`config.mk`:
```
export PLATFORM = ihp-sg13g2
export DESIGN_NAME = ram_arbiter
export DESIGN_NICKNAME = d
export VERILOG_FILES = /design/src/rtl/ram_arbiter.sv
export SDC_FILE = /design/constraint.sdc
export NUM_CORES = 1
export LEC_CHECK = 0
export ABC_CLOCK_PERIOD_IN_PS = 1700
export BUFFER_PORTS_ARGS = -buffer_cell sg13g2_buf_1
export CORE_AREA = 17 17 109 112
export CTS_BUF_LIST = sg13g2_buf_16
export CTS_CLUSTER_SIZE = 7
export DETAILED_ROUTE_END_ITERATION = 7
export DIE_AREA = 0 0 126 129
export PLACE_DENSITY = 0.92
export SYNTH_ARGS = -nofsm -noshare
export SYNTH_HDL_FRONTEND = slang
export SYNTH_SLANG_ARGS = --single-unit
```
`constraint.sdc`:
```
create_clock -name clk -period 1.7 [get_ports clk]
set_input_delay 0.255 -clock clk [delete_from_list [all_inputs] [get_ports clk]]
set_output_delay 0.255 -clock clk [all_outputs]
set_load 0.05 [all_outputs]
```
`src/rtl/ram_arbiter.sv`:
```
// Data-first arbiter sharing one single-port word RAM between instruction fetch
// and load/store, with a fetch starvation guard and address legality filtering.
package rv32i_pkg;
    typedef enum logic [1:0] {
        MEM_NONE  = 2'd0,
        MEM_LOAD  = 2'd1,
        MEM_STORE = 2'd2
    } mem_op_e;
endpackage

module ram_arbiter
    import rv32i_pkg::*;
#(
    parameter int unsigned RAM_WORDS      = 1024,
    parameter int unsigned MAX_DATA_BURST = 4
) (
    input  logic        clk,
    input  logic        rst_n,

    input  logic        if_req_valid,
    output logic        if_req_ready,
    input  logic [31:0] if_addr,
    output logic        if_resp_valid,
    output logic [31:0] if_rdata,
    output logic        if_err,

    input  logic        d_req_valid,
    output logic        d_req_ready,
    input  logic [31:0] d_addr,
    input  logic [31:0] d_wdata,
    input  logic        d_we,
    output logic        d_resp_valid,
    output logic [31:0] d_rdata,
    output logic        d_err,

    output logic [31:0] ram_addr,
    output logic [31:0] ram_wdata,
    output mem_op_e     ram_mem_op,
    input  logic [31:0] ram_rdata
);

    typedef enum logic [1:0] {
        OWN_NONE = 2'd0,
        OWN_IF   = 2'd1,
        OWN_D    = 2'd2
    } owner_e;

    localparam logic [3:0]  BURST_MAX  = 4'(MAX_DATA_BURST);
    localparam logic [32:0] ADDR_LIMIT = 33'(RAM_WORDS) << 2;

    function automatic logic addr_legal(input logic [31:0] addr);
        return (addr[1:0] == 2'b00) && ({1'b0, addr} < ADDR_LIMIT);
    endfunction

    logic [3:0]  streak;
    logic        burst_full;
    logic        grant_if_p0;
    logic        grant_d_p0;
    logic        any_grant_p0;
    logic [31:0] gnt_addr_p0;
    logic        legal_p0;
    owner_e      resp_owner_p1;
    logic        resp_err_p1;

    // Stage p0: combinational grant and RAM issue
    assign burst_full   = (streak == BURST_MAX);
    assign grant_if_p0  = rst_n & if_req_valid & (~d_req_valid | burst_full);
    assign grant_d_p0   = rst_n & d_req_valid & ~(if_req_valid & burst_full);
    assign any_grant_p0 = grant_if_p0 | grant_d_p0;
    assign gnt_addr_p0  = grant_if_p0 ? if_addr : d_addr;
    assign legal_p0     = addr_legal(gnt_addr_p0);

    assign if_req_ready = grant_if_p0;
    assign d_req_ready  = grant_d_p0;

    always_comb begin
        ram_mem_op = MEM_NONE;
        ram_addr   = '0;
        ram_wdata  = '0;
        if (any_grant_p0 && legal_p0) begin
            ram_addr   = gnt_addr_p0;
            ram_wdata  = d_wdata;
            ram_mem_op = (grant_d_p0 && d_we) ? MEM_STORE : MEM_LOAD;
        end
    end

    // Streak is held on idle cycles so a paused data burst still counts against fetch.
    always_ff @(posedge clk or negedge rst_n) begin
        if (!rst_n) begin
            streak <= '0;
        end else if (grant_if_p0) begin
            streak <= '0;
        end else if (grant_d_p0 && !burst_full) begin
            streak <= streak + 4'd1;
        end
    end

    // Stage p1: response ownership, aligned with the RAM's registered read data
    always_ff @(posedge clk or negedge rst_n) begin
        if (!rst_n) begin
            resp_owner_p1 <= OWN_NONE;
            resp_err_p1   <= 1'b0;
        end else begin
            resp_owner_p1 <= grant_if_p0 ? OWN_IF : (grant_d_p0 ? OWN_D : OWN_NONE);
            resp_err_p1   <= any_grant_p0 & ~legal_p0;
        end
    end

    always_comb begin
        if_resp_valid = (resp_owner_p1 == OWN_IF);
        d_resp_valid  = (resp_owner_p1 == OWN_D);
        if_err        = if_resp_valid & resp_err_p1;
        d_err         = d_resp_valid & resp_err_p1;
        if_rdata      = (if_resp_valid && !resp_err_p1) ? ram_rdata : '0;
        d_rdata       = (d_resp_valid && !resp_err_p1) ? ram_rdata : '0;
    end

endmodule

```
Word level (Yosys, flattened, before mapping)
Cells that the tools add are included.
{"block": "op_classes", "n_addsub": 1, "order_cmp": 1, "n_eq_ne": 3, "mux": 11, "bitwise": 13, "reduce_logical": 10}
{"op": "$mux W32", "count": 5}
{"op": "$lt A32 B13 Y1 const B", "count": 1}
{"op": "$and A1 B1 Y1", "count": 8}
{"op": "$mux W2", "count": 4}
{"op": "$mux W4", "count": 2}
{"op": "$logic_and A1 B1 Y1", "count": 6}
{"op": "$add A4 B1 Y4 const B", "count": 1}
{"op": "$eq A4 B3 Y1 const B", "count": 1}
{"op": "$not A1 Y1", "count": 3}
{"op": "$eq A2 B1 Y1 const B", "count": 1}
{"op": "$eq A2 B2 Y1 const B", "count": 1}
{"op": "$logic_not A1 Y1", "count": 2}
{"op": "$logic_not A2 Y1", "count": 1}
{"op": "$or A1 B1 Y1", "count": 2}
{"op": "$reduce_bool A2 Y1", "count": 1}
{"block": "totals", "regBits": 7, "input_bits": 133, "out_inout_bits": 136, "word_cells": 42}

Longest topological paths before layout
Gate-level depths: netlist of run 1.
{"block": "depth", "ltp_word": 8, "depth_mapped": 7, "depth_no_buf": 5}

Worst setup path before layout of run 1
OpenSTA, ideal clock, no wires.
{"block": "synth_timing", "path_type": "input to output", "startpoint": "input d_addr[30]", "endpoint": "output ram_mem_op[1]", "arrival_time_ps": 1317, "t_required_ps": 1445, "slack_ps": 128, "cell_stages": 7, "n_path_buf": 2, "cell_sequence": "nor4_1 > nand4_1 > nor4_1 > mux2_1 > buf_8 > buf_8 > nor2b_1"}
{"block": "synth_via", "elab_chain_len": 5}
{"element": "start, declared", "line_no": "29", "rtl": "input logic [31:0] d_addr,"}
{"element": "$mux W32", "line_no": "70", "rtl": "assign gnt_addr_p0 = grant_if_p0 ? if_addr : d_addr;"}
{"element": "$lt A32 B13 Y1", "line_no": "52", "rtl": "return (addr[1:0] == 2'b00) && ({1'b0, addr} < ADDR_LIMIT);"}
{"element": "$logic_and A1 B1 Y1", "line_no": "52"}
{"element": "$logic_and A1 B1 Y1", "line_no": "80", "rtl": "if (any_grant_p0 && legal_p0) begin"}
{"element": "$mux W2", "line_no": "80"}
{"element": "end, declared", "line_no": "38", "rtl": "output mem_op_e ram_mem_op,"}
No other way between the ends.

Worst setup path after layout of run 1
{"block": "layout_timing", "startpoint": "input d_addr[12]", "endpoint": "output ram_addr[6]"}
{"block": "layout_via", "elab_chain_len": 5}
{"element": "$mux W32", "line_no": "70"}
{"element": "$lt A32 B13 Y1", "line_no": "52"}
{"element": "$logic_and A1 B1 Y1", "line_no": "52"}
{"element": "$logic_and A1 B1 Y1", "line_no": "80"}
{"element": "$mux W32", "line_no": "80"}
{"element": "end, declared", "line_no": "36", "rtl": "output logic [31:0] ram_addr,"}
No other way between the ends.

==> results of run 1 <==
[cell usage after synthesis, types with 2 or more instances]
cell / count / share of area, %
and2_1: 66 / 23
and3_1: 43 / 21
buf_1: 32 / 8.9
mux2_1: 11 / 7.6
nor4_1: 10 / 4.2
dfrbpq_1: 7 / 13
inv_1: 5 / 1.0
nand2_1: 5 / 1.4
nor2b_1: 5 / 1.7
o21ai_1: 5 / 1.7
a21oi_1: 4 / 1.4
a21o_1: 3 / 1.5
buf_16: 3 / 5.2
nor2_1: 3 / 0.83
buf_8: 2 / 1.8
nand4_1: 2 / 0.83
or2_1: 2 / 0.69
or4_1: 2 / 1.1
[final cells by class]
class | count | area (µm²)
timing repair buffer | 276 | 2910
multi-input combinational | 167 | 1910
clock buffer | 3 | 136
fill | 386 | 2830
tie | 22 | 160
inverter | 5 | 27.2
clock inverter | 1 | 5.44
sequential | 7 | 347
[flip-flops by register name (all words and copies together) (netlist names)]
| register | cells |
|---|---|
| resp_owner_p1 | 2 |
| resp_err_p1 | 1 |
| streak | 4 |
[layout by cell type, fill, tap and decap left out, types with 3 or more instances in the layout]
| master | count |
|---|---|
| nor2_1 | 3 |
| nand2_1 | 5 |
| a21o_1 | 3 |
| dfrbpq_1 | 5 |
| buf_8 | 52 |
| a21oi_1 | 4 |
| nor4_2 | 8 |
| and2_1 | 66 |
| buf_16 | 4 |
| mux2_1 | 10 |
| tielo | 22 |
| inv_1 | 6 |
| o21ai_1 | 5 |
| nor2b_1 | 3 |
| and3_1 | 43 |
| buf_1 | 219 |
[power groups by stage]
stage	logic [µW]	clock network [µW]	registers [µW]
final	491	319	323
after global routing	524	332	329
after CTS	470	323	317
after detailed placement	464	0	319
after global placement	445	0	316
after floorplan	309	0	309
[routing by layer]
| metal | vias up | part of all wire [%] | track usage, % |
|---|---|---|---|
| Metal1 | 1225 | - | - |
| Metal2 | 1130 | 43 | 25.9 |
| Metal3 | 135 | 50 | 18.8 |
| Metal4 | 0 | 7.5 | 0 |
| Metal5 | - | 0 | 0 |
[worst min-delay path by stage]
stage          startpoint         to  slack (ps)
6_report        streak[3]  streak[3]         330
5_1_grt         streak[3]  streak[3]         340
4_1_cts         streak[3]  streak[3]         320
3_5_place_dp    streak[3]  streak[3]         320
3_3_place_gp    streak[3]  streak[3]         310
2_1_floorplan   streak[3]  streak[3]         300
[cells by family after synthesis]
family | synth area share [%]
simple gates | 56.7
buf+inv | 17.3
compound gates | 5.00
mux | 7.64
flops | 13.1
other cells | 0.278
[worst max-delay path, delay by kind of cell]
kind                   cells  cell delay (ps)
multiplexers               1              190
buffers and inverters      4              400
AND/OR/NAND/NOR            4              600
[through the flow]
stage	power, µW	util [%]	hold WS [ps]	cells
floorplan	618	-	300	239
global placement	760	62.2	310	475
detailed placement	783	62.2	317	475
CTS	1110	64.5	322	479
global route	1190	66.0	338	481
finish	1130	66.0	326	481
[timing repair]
item / CTS / global route
endpoints found under the setup margin: 38 / 45
resized for setup: 7 / 14
setup buffers: 0 / 2
pin swaps: 2 / 1
==> results.md, run 1 <==
* Total grt overflow at 0
* Psw at 411 µW
* Worst Skew at 0.216 ps
* Final net count at 615
* Hold path cells at 1
* Fmax at 587 MHz
* DRT Metal2 WL at 6360 µm
* Metal3 WL at 7380 µm
* Sequential-to-total area share from yosys stat at 13.1%
* N_diodes at 0
* Global Route Usage Sum at 10.9%
* Core box area at 0.00832 mm²
* Worst-case reg-to-reg path depth at 6
* DP Area at 0.00517 mm²
* Critical path class: in -> out
* Final WS setup at -4.18 ps
* Critical-path cell list: buf_1 > nor4_2 > nand4_1 > nor4_2 > mux2_2 > buf_4 > buf_8 > and3_1 > buf_8
* Final setup viols at 4
* CP Max Fanout at 8
* Slowest stage delay, CP at 190 ps
* Yosys reg bits at 7
* Register share of total power at 28.5%
* Design area at 0.00549 mm²
* Worst-Skew Late Latency at 120 ps
* R2R setup slack at 450 ps
* Final ANT Viol Nets at 0
* Share of cells above drive strength 1 at 15.6%
* Worst r2r src: streak[0]
* CTS sink cnt at 7
* Drt wl/cell at 30.9 µm
* Post-route DRC violation count at 0
* First-pass GRT wire length at 19,000 µm
* Max-fanout violation count at 0
* Vias in the first global route at 2,341
* Largest net degree at the start of global routing at 9
* RSZ-0062 raised after global routing: yes
* Pre-antenna DRT Iters at 4
* Die ar. at 0.0163 mm²
* Io pins at 269
* Root buf cell: buf_16
* Hpwl dp at 12,900 µm
* CTS Buf Count at 3
* Setup crit end kind: output pin
* Worst Path Required at 1440 ps
* WL Metal4 at 1110 µm
* Setup TNS at -8.48 ps
* CTS hold repair buffers at 0
* Crit path time final at 1700 ps
* Clk pwr share at 28.2%
* Reg clk slew, reported paths at 20 ps
* DR vias at 2,490
* FP Rows at 24
* Sw Share at 36.2%
* Failing checks: setup timing
* Total routed wirelength at 14,800 µm
* DIE WIDTH at 126 µm
* Arr. time, crit path at 1450 ps
* Internal at 722 µW
* Initial antenna violation count at 0
* Post-Syn Area per Cell at 12.0 µm²
* Max VDD drop at 0.877 mV
* Max-cap violations at 0
* Final period util at 100%
* CP max stage cell: nor4_2
* Detailed router's first-iteration violation count at 203
* Ys flop type: dfrbpq_1
* Worst setup path endpoint: ram_addr[6]
* Slew @ Worst Pin at 342 ps
* Combinational power share at 43.3%
* Worst Setup SP: d_addr[12]
* Hold Crit Class: reg -> reg
* Area Growth Syn to Fin at 110%
* Synth warn at 1
* Tap Count at 0
* Avg Vias per Cell at 5.18
* Max-Slew Margin vs Limit at 86.3%
* Synth cell types at 26
* Post-synthesis cell count at 218
* Starting density of the core at 31.4%
* Leak at 0.244 µW
* Reg-to-Reg End: resp_err_p1
* Syn Std Cell Area at 0.00261 mm²
* CTS tree: built
* Number of port buffers at 246
* Clk buf depth at 2
* # H-tree levels at 1
* Fin. max-slew vios at 0
* Height of the die at 129 µm
* Setup WS pre-CTS at -97.4 ps
* Startpoint type of the worst setup path: input port
* Run status: finished, violations left
* Gp weighted congestion at 0.663
* Pwr per Cell Area at 206 mW/mm²
* Fin. Hold Viols at 0
No activity file was read; power rests on OpenSTA's default activity.
==> inputs of run 2 (changes only) <==
--- a/config.mk
+++ b/config.mk
@@ -8,7 +8,6 @@
 export ABC_CLOCK_PERIOD_IN_PS = 1700
 export BUFFER_PORTS_ARGS = -buffer_cell sg13g2_buf_1
 export CORE_AREA = 17 17 109 112
-export CTS_BUF_LIST = sg13g2_buf_16
 export CTS_CLUSTER_SIZE = 7
 export DETAILED_ROUTE_END_ITERATION = 7
 export DIE_AREA = 0 0 126 129
==> run 2 against run 1 <==
  * The run still ends with setup timing unresolved
  * Sequential share of layout area barely moved
  * Power fell by 14%
  * Final area rose by 0.50%
  * Register-to-register slack about the same
  * Via count up 5.7%
  * Setup slack got worse by 190 ps
  * Global-route usage about the same
  * Hold slack better by 33 ps
  * Final cell count up 2.1%
  * Clock power decreased by 67%
  * Critical endpoint is now ram_wdata[2]
==> results.md, run 2 (same netlist as run 1, synthesis figures left out) <==
* Clk pwr share at 10.7% (-18 points)
* Fmax at 528 MHz (-10%)
* CTS hold repair buffers at 0 (unchanged)
* Detailed router's first-iteration violation count at 206 (+1.5%)
* Post-route DRC violation count at 0 (unchanged)
* RSZ-0062 raised after global routing: yes
* Final setup viols at 44 (+40)
* Clk buf depth at 2 (unchanged)
* Max VDD drop at 1.36 mV (+55%)
* Max-cap violations at 0 (unchanged)
* Sw Share at 42.7% (+6.4 points)
* DP Area at 0.00517 mm² (unchanged)
* CTS tree: built
* Arr. time, crit path at 1640 ps (+190 ps)
* Root buf cell: buf_4
* Gp weighted congestion at 0.663 (unchanged)
* Final ANT Viol Nets at 0 (unchanged)
* Run status: finished, violations left
* Reg with most FFs: streak
* CTS sink cnt at 7 (unchanged)
* Leak at 0.242 µW (-0.86%)
* Hpwl dp at 12,900 µm (unchanged)
* Design area at 0.00552 mm² (+0.50%)
* Final period util at 111% (+11 points)
* DRT Metal2 WL at 6710 µm (+5.4%)
* # H-tree levels at 1 (unchanged)
* Share of cells above drive strength 1 at 16.1% (+0.50 points)
* Setup crit end kind: output pin
* Pwr per Cell Area at 178 mW/mm² (-14%)
* Max reg flops at 4 (unchanged)
* Global Route Usage Sum at 11.0% (+0.013 points)
* Vias in the first global route at 2,351 (+0.43%)
* Reg clk slew, reported paths at 30 ps (about the same)
* Internal at 562 µW (-22%)
* WL Metal4 at 1230 µm (+11%)
* Worst Path Required at 1440 ps (about the same)
* Pre-antenna DRT Iters at 4 (unchanged)
* Max-Slew Margin vs Limit at 86.6% (+0.29 points)
* Max-fanout violation count at 0 (unchanged)
* Starting density of the core at 31.4% (unchanged)
* Combinational power share at 56.9% (+14 points)
* Most common cell after layout, fill and taps aside: buf_1
* Metal3 WL at 7660 µm (+3.8%)
* Worst r2r src: streak[1]
* Total routed wirelength at 15,600 µm (+5.0%)
* Slew @ Worst Pin at 335 ps (-7.32 ps)
* Reg-to-Reg End: resp_err_p1
* Dpl cells at 475 (unchanged)
* CTS Buf Count at 3 (unchanged)
* DIE WIDTH at 126 µm (unchanged)
* Tap Count at 0 (unchanged)
* Commonest cells after routing, fill and taps aside: buf_1, and2_1, buf_8
* Avg Vias per Cell at 5.36 (+3.5%)
* FP Rows at 24 (unchanged)
* Worst setup path endpoint: ram_wdata[2]
* Regs by FF count: streak x4, resp_owner_p1 x2, resp_err_p1 x1
* Hold Crit Class: in -> async
* Drt wl/cell at 31.8 µm (+2.9%)
* Failing checks: setup timing
* Worst Setup SP: d_addr[16]
* Final WS setup at -194 ps (-190 ps)
* Register share of total power at 32.4% (+3.9 points)
* Startpoint type of the worst setup path: input port
* Final net count at 625 (+1.6%)
* R2R setup slack at 460 ps (about the same)
* Crit path time final at 1890 ps (+190 ps)
* Psw at 418 µW (+1.8%)
* CP Max Fanout at 6 (-2)
* Final non-filler cell total at 491 (+2.1%)
* Fin. Hold Viols at 0 (unchanged)
* Worst-Skew Late Latency at 160 ps (+40 ps)
* Area Growth Syn to Fin at 111%
* Worst Skew at 1.70 ps (+1.48 ps)
* Number of port buffers at 246 (unchanged)
* Fin. max-slew vios at 0 (unchanged)
* First-pass GRT wire length at 19,000 µm (+0.38%)
* Largest net degree at the start of global routing at 9 (unchanged)
* Height of the die at 129 µm (unchanged)
* Initial antenna violation count at 0 (unchanged)
* Hold_ws at 359 ps (+33.3 ps)
* Critical path class: in -> out
* Total grt overflow at 0 (unchanged)
* Die ar. at 0.0163 mm² (unchanged)
* Core box area at 0.00832 mm² (unchanged)
* Io pins at 269 (unchanged)
* N_diodes at 0 (unchanged)
* DR vias at 2,631 (+5.7%)
* Worst-case reg-to-reg path depth at 6 (unchanged)
[run 2: what timing repair did]
item / in CTS / in global routing
gates resized for setup: 9 / 18
pin swaps: 4 / 13
setup buffers: 2 / 10
setup endpoints to repair: 38 / 60
[run 2: layer usage]
| metal | vias up | global-route usage [%] | share of wire (%) |
|---|---|---|---|
| Metal1 | 1250 | - | - |
| Metal2 | 1209 | 26.0 | 43 |
| Metal3 | 172 | 18.7 | 49 |
| Metal4 | 0 | 0 | 7.9 |
| Metal5 | - | 0 | 0 |
[run 2: metrics by stage]
| step | power (µW) | setup TNS (ps) | util (%) | setup WS, ps |
|---|---|---|---|---|
| finish | 980 | -4620 | 66.3 | -194 |
| global route | 1030 | -8000 | 66.3 | -265 |
| CTS | 902 | 0 | 63.6 | 2.41 |
| detailed placement | 783 | -2020 | 62.2 | -97.4 |
| global placement | 760 | 0 | 62.2 | 31.9 |
| floorplan | 618 | 0 | - | 128 |
[run 2: area by class of cell]
cell class              instances  area, µm²
tie cells                      22        160
fillers                       380       2800
inverters                       5       27.2
clock inverters                 1       5.44
flip-flops and latches          7        350
clock buffers                   3       43.5
repair buffers                286       3010
multi-input cells             167       1920
[run 2: worst max-delay path, cell delays in order]
cell	delay (ps)
buf_1	80
nor4_2	210
nand4_1	200
nor4_2	190
mux2_2	210
buf_8	110
buf_1	100
and3_1	170
buf_8	110
[run 2: power by group through the flow]
| stage | logic [µW] | registers, µW | clock network [µW] |
|---|---|---|---|
| 6_report | 557 | 318 | 105 |
| 5_1_grt | 590 | 321 | 117 |
| 4_1_cts | 480 | 315 | 108 |
| 3_5_place_dp | 464 | 319 | 0 |
| 3_3_place_gp | 445 | 316 | 0 |
| 2_1_floorplan | 309 | 309 | 0 |
[run 2: worst min path at each step]
stage | depth (start not counted) | endpoint | from
2_1_floorplan | 1 | streak[3] | streak[3]
3_3_place_gp | 1 | streak[3] | streak[3]
3_5_place_dp | 1 | streak[3] | streak[3]
4_1_cts | 1 | streak[3] | streak[3]
5_1_grt | 1 | streak[3] | rst_n
6_report | 1 | streak[3] | rst_n
==> inputs of run 3 (changes only) <==
--- a/config.mk
+++ b/config.mk
@@ -15,3 +15,4 @@
 export SYNTH_ARGS = -nofsm -noshare
 export SYNTH_HDL_FRONTEND = slang
 export SYNTH_SLANG_ARGS = --single-unit
+export TNS_END_PERCENT = 20
==> run 3 against run 2 <==
  * The flow still finishes with violations (setup timing)
  * Flip-flop and latch count did not move
  * Register-to-register slack worse by 30 ps
  * Clock power about the same
  * Clock skew about the same
  * Final area about the same
  * Fmax grew 6.6%
  * First-iteration DRC count grew 9.7%
  * Non-clock buffer count unchanged
  * Utilization about the same
  * Sequential share of layout area about the same
  * Critical endpoint is now ram_wdata[22]
==> results.md, run 3 (same netlist as run 1, synthesis figures left out) <==
* Max-cap violations at 0 (unchanged)
* Largest net degree at the start of global routing at 9 (unchanged)
* Startpoint type of the worst setup path: input port
* Avg Vias per Cell at 5.30 (-1.2%)
* Most common cell after layout, fill and taps aside: buf_1
* # H-tree levels at 1 (unchanged)
* RSZ-0062 raised after global routing: yes
* R2R setup slack at 430 ps (-30 ps)
* Leak at 0.241 µW (-0.30%)
* Slew @ Worst Pin at 325 ps (-10.3 ps)
* Commonest cells after routing, fill and taps aside: buf_1, and2_1, buf_8
* Total grt overflow at 0 (unchanged)
* Metal3 WL at 7600 µm (-0.80%)
* Clk buf depth at 2 (unchanged)
* Reg with most FFs: streak
* Post-route DRC violation count at 0 (unchanged)
* Worst Skew at 1.43 ps (-0.269 ps)
* Internal at 562 µW (about the same)
* CTS sink cnt at 7 (unchanged)
* Share of cells above drive strength 1 at 16.3% (+0.20 points)
* CTS tree: built
* Die ar. at 0.0163 mm² (unchanged)
* Number of port buffers at 246 (unchanged)
* Max-fanout violation count at 0 (unchanged)
* Fin. max-slew vios at 0 (unchanged)
* Worst Path Required at 1440 ps (about the same)
* Initial antenna violation count at 0 (unchanged)
* Reg-to-Reg End: resp_err_p1
* Height of the die at 129 µm (unchanged)
* Area Growth Syn to Fin at 111% (about the same)
* Starting density of the core at 31.4% (unchanged)
* Fin. Hold Viols at 0 (unchanged)
* Reg clk slew, reported paths at 30 ps (about the same)
* Run status: finished, violations left
* Psw at 418 µW (about the same)
* Worst r2r src: streak[1]
* Total routed wirelength at 15,400 µm (-1.0%)
* Final WS setup at -76.6 ps (+118 ps)
* Clk pwr share at 10.7% (about the same)
* Max VDD drop at 1.20 mV (-12%)
* Critical path class: in -> out
* Hold_ws at 367 ps (+8.08 ps)
* Worst-Skew Late Latency at 160 ps (about the same)
* Tap Count at 0 (unchanged)
* Hpwl dp at 12,900 µm (unchanged)
* Register share of total power at 32.5% (about the same)
* Regs by FF count: streak x4, resp_owner_p1 x2, resp_err_p1 x1
* DR vias at 2,600 (-1.2%)
* Core box area at 0.00832 mm² (unchanged)
* Final setup viols at 33 (-25%)
* Gp weighted congestion at 0.663 (unchanged)
* Setup WS pre-CTS at -97.4 ps (unchanged)
* Combinational power share at 56.8% (about the same)
* Arr. time, crit path at 1520 ps (-120 ps)
* Drt wl/cell at 31.4 µm (-1.0%)
* Final ANT Viol Nets at 0 (unchanged)
* DIE WIDTH at 126 µm (unchanged)
* FP Rows at 24 (unchanged)
* Failing checks: setup timing
* Crit path time final at 1780 ps (-118 ps)
* Root buf cell: buf_4
* N_diodes at 0 (unchanged)
* Sw Share at 42.7% (about the same)
* Vias in the first global route at 2,351 (unchanged)
* Max reg flops at 4 (unchanged)
* WL Metal4 at 1090 µm (-11%)
* Detailed router's first-iteration violation count at 226 (+9.7%)
* Pre-antenna DRT Iters at 4 (unchanged)
* CTS Buf Count at 3 (unchanged)
* Final period util at 105% (-6.9 points)
* DRT Metal2 WL at 6750 µm (+0.60%)
* Worst-case reg-to-reg path depth at 6 (unchanged)
* Pwr per Cell Area at 178 mW/mm² (about the same)
* First-pass GRT wire length at 19,000 µm (unchanged)
* Global Route Usage Sum at 11.0% (unchanged)
* Io pins at 269 (unchanged)
* Final net count at 625 (unchanged)
* Hold Crit Class: in -> async
* CP Max Fanout at 8 (+2)
* Setup crit end kind: output pin
* Max-Slew Margin vs Limit at 87.1% (+0.41 points)
* Fmax at 563 MHz (+6.6%)
==> run 3: cell count changes in the layout (fill, tap and decap cells not counted) <==
cell   change
buf_1      -1
buf_2      +1
==> run 3: layout make-up <==
| class | count | area, µm² |
|---|---|---|
| timing repair buffer | 286 | 3020 |
| clock buffer | 3 | 43.5 |
| inverter | 5 | 27.2 |
| fill | 383 | 2800 |
| multi-input combinational | 167 | 1920 |
| tie | 22 | 160 |
| sequential | 7 | 350 |
| clock inverter | 1 | 5.44 |
==> run 3: worst max path at each step <==
stage	endpoint	depth (start not counted)	start	slack, ps
after floorplan	ram_mem_op[1]	7	d_addr[30]	130
after global placement	ram_wdata[10]	9	if_addr[30]	30
after detailed placement	ram_wdata[8]	9	if_addr[28]	-100
after CTS	ram_addr[6]	8	streak[1]	2
after global routing	ram_wdata[22]	8	d_addr[31]	-140
final	ram_wdata[22]	8	d_addr[31]	-80
==> run 3: routing by layer <==
| metal | part of all wire [%] | GRT usage, % | up-vias |
|---|---|---|---|
| Metal2 | 44 | 26.0 | 1193 |
| Metal1 | - | - | 1249 |
| Metal3 | 49 | 18.7 | 158 |
| Metal5 | 0 | 0 | - |
| Metal4 | 7.1 | 0 | 0 |
==> run 3: worst max-delay path, stage by stage <==
cell	delay [ps]
buf_1	60
nor4_2	160
nand4_1	200
nor4_2	180
mux2_2	200
buf_2	160
and3_1	180
buf_8	110
==> run 3: metrics by stage <==
stage | cell area, µm² | total power, µW | TNS (ps) | utilization, % | cells
finish | 5520 | 980 | -1180 | 66.4 | 491
global route | 5520 | 1030 | -3650 | 66.4 | 491
CTS | 5290 | 902 | 0 | 63.6 | 481
floorplan | 2770 | 618 | 0 | - | 239
detailed placement | 5170 | 783 | -2020 | 62.2 | 475
global placement | 5170 | 760 | 0 | 62.2 | 475
==> run 3: timing repair <==
item	CTS	global route
gates cloned	0	0
endpoints found under the setup margin	38	60
setup buffers	2	10
hold buffers	0	0
gates resized for setup	9	19
pin swaps	4	10
==> run 3: power by group through the flow <==
| stage | Sequential (µW) | Clock [µW] | Combinational (µW) |
|---|---|---|---|
| after floorplan | 309 | 0 | 309 |
| after global placement | 316 | 0 | 445 |
| after detailed placement | 319 | 0 | 464 |
| after CTS | 315 | 108 | 480 |
| after global routing | 321 | 117 | 591 |
| final | 319 | 104 | 557 |
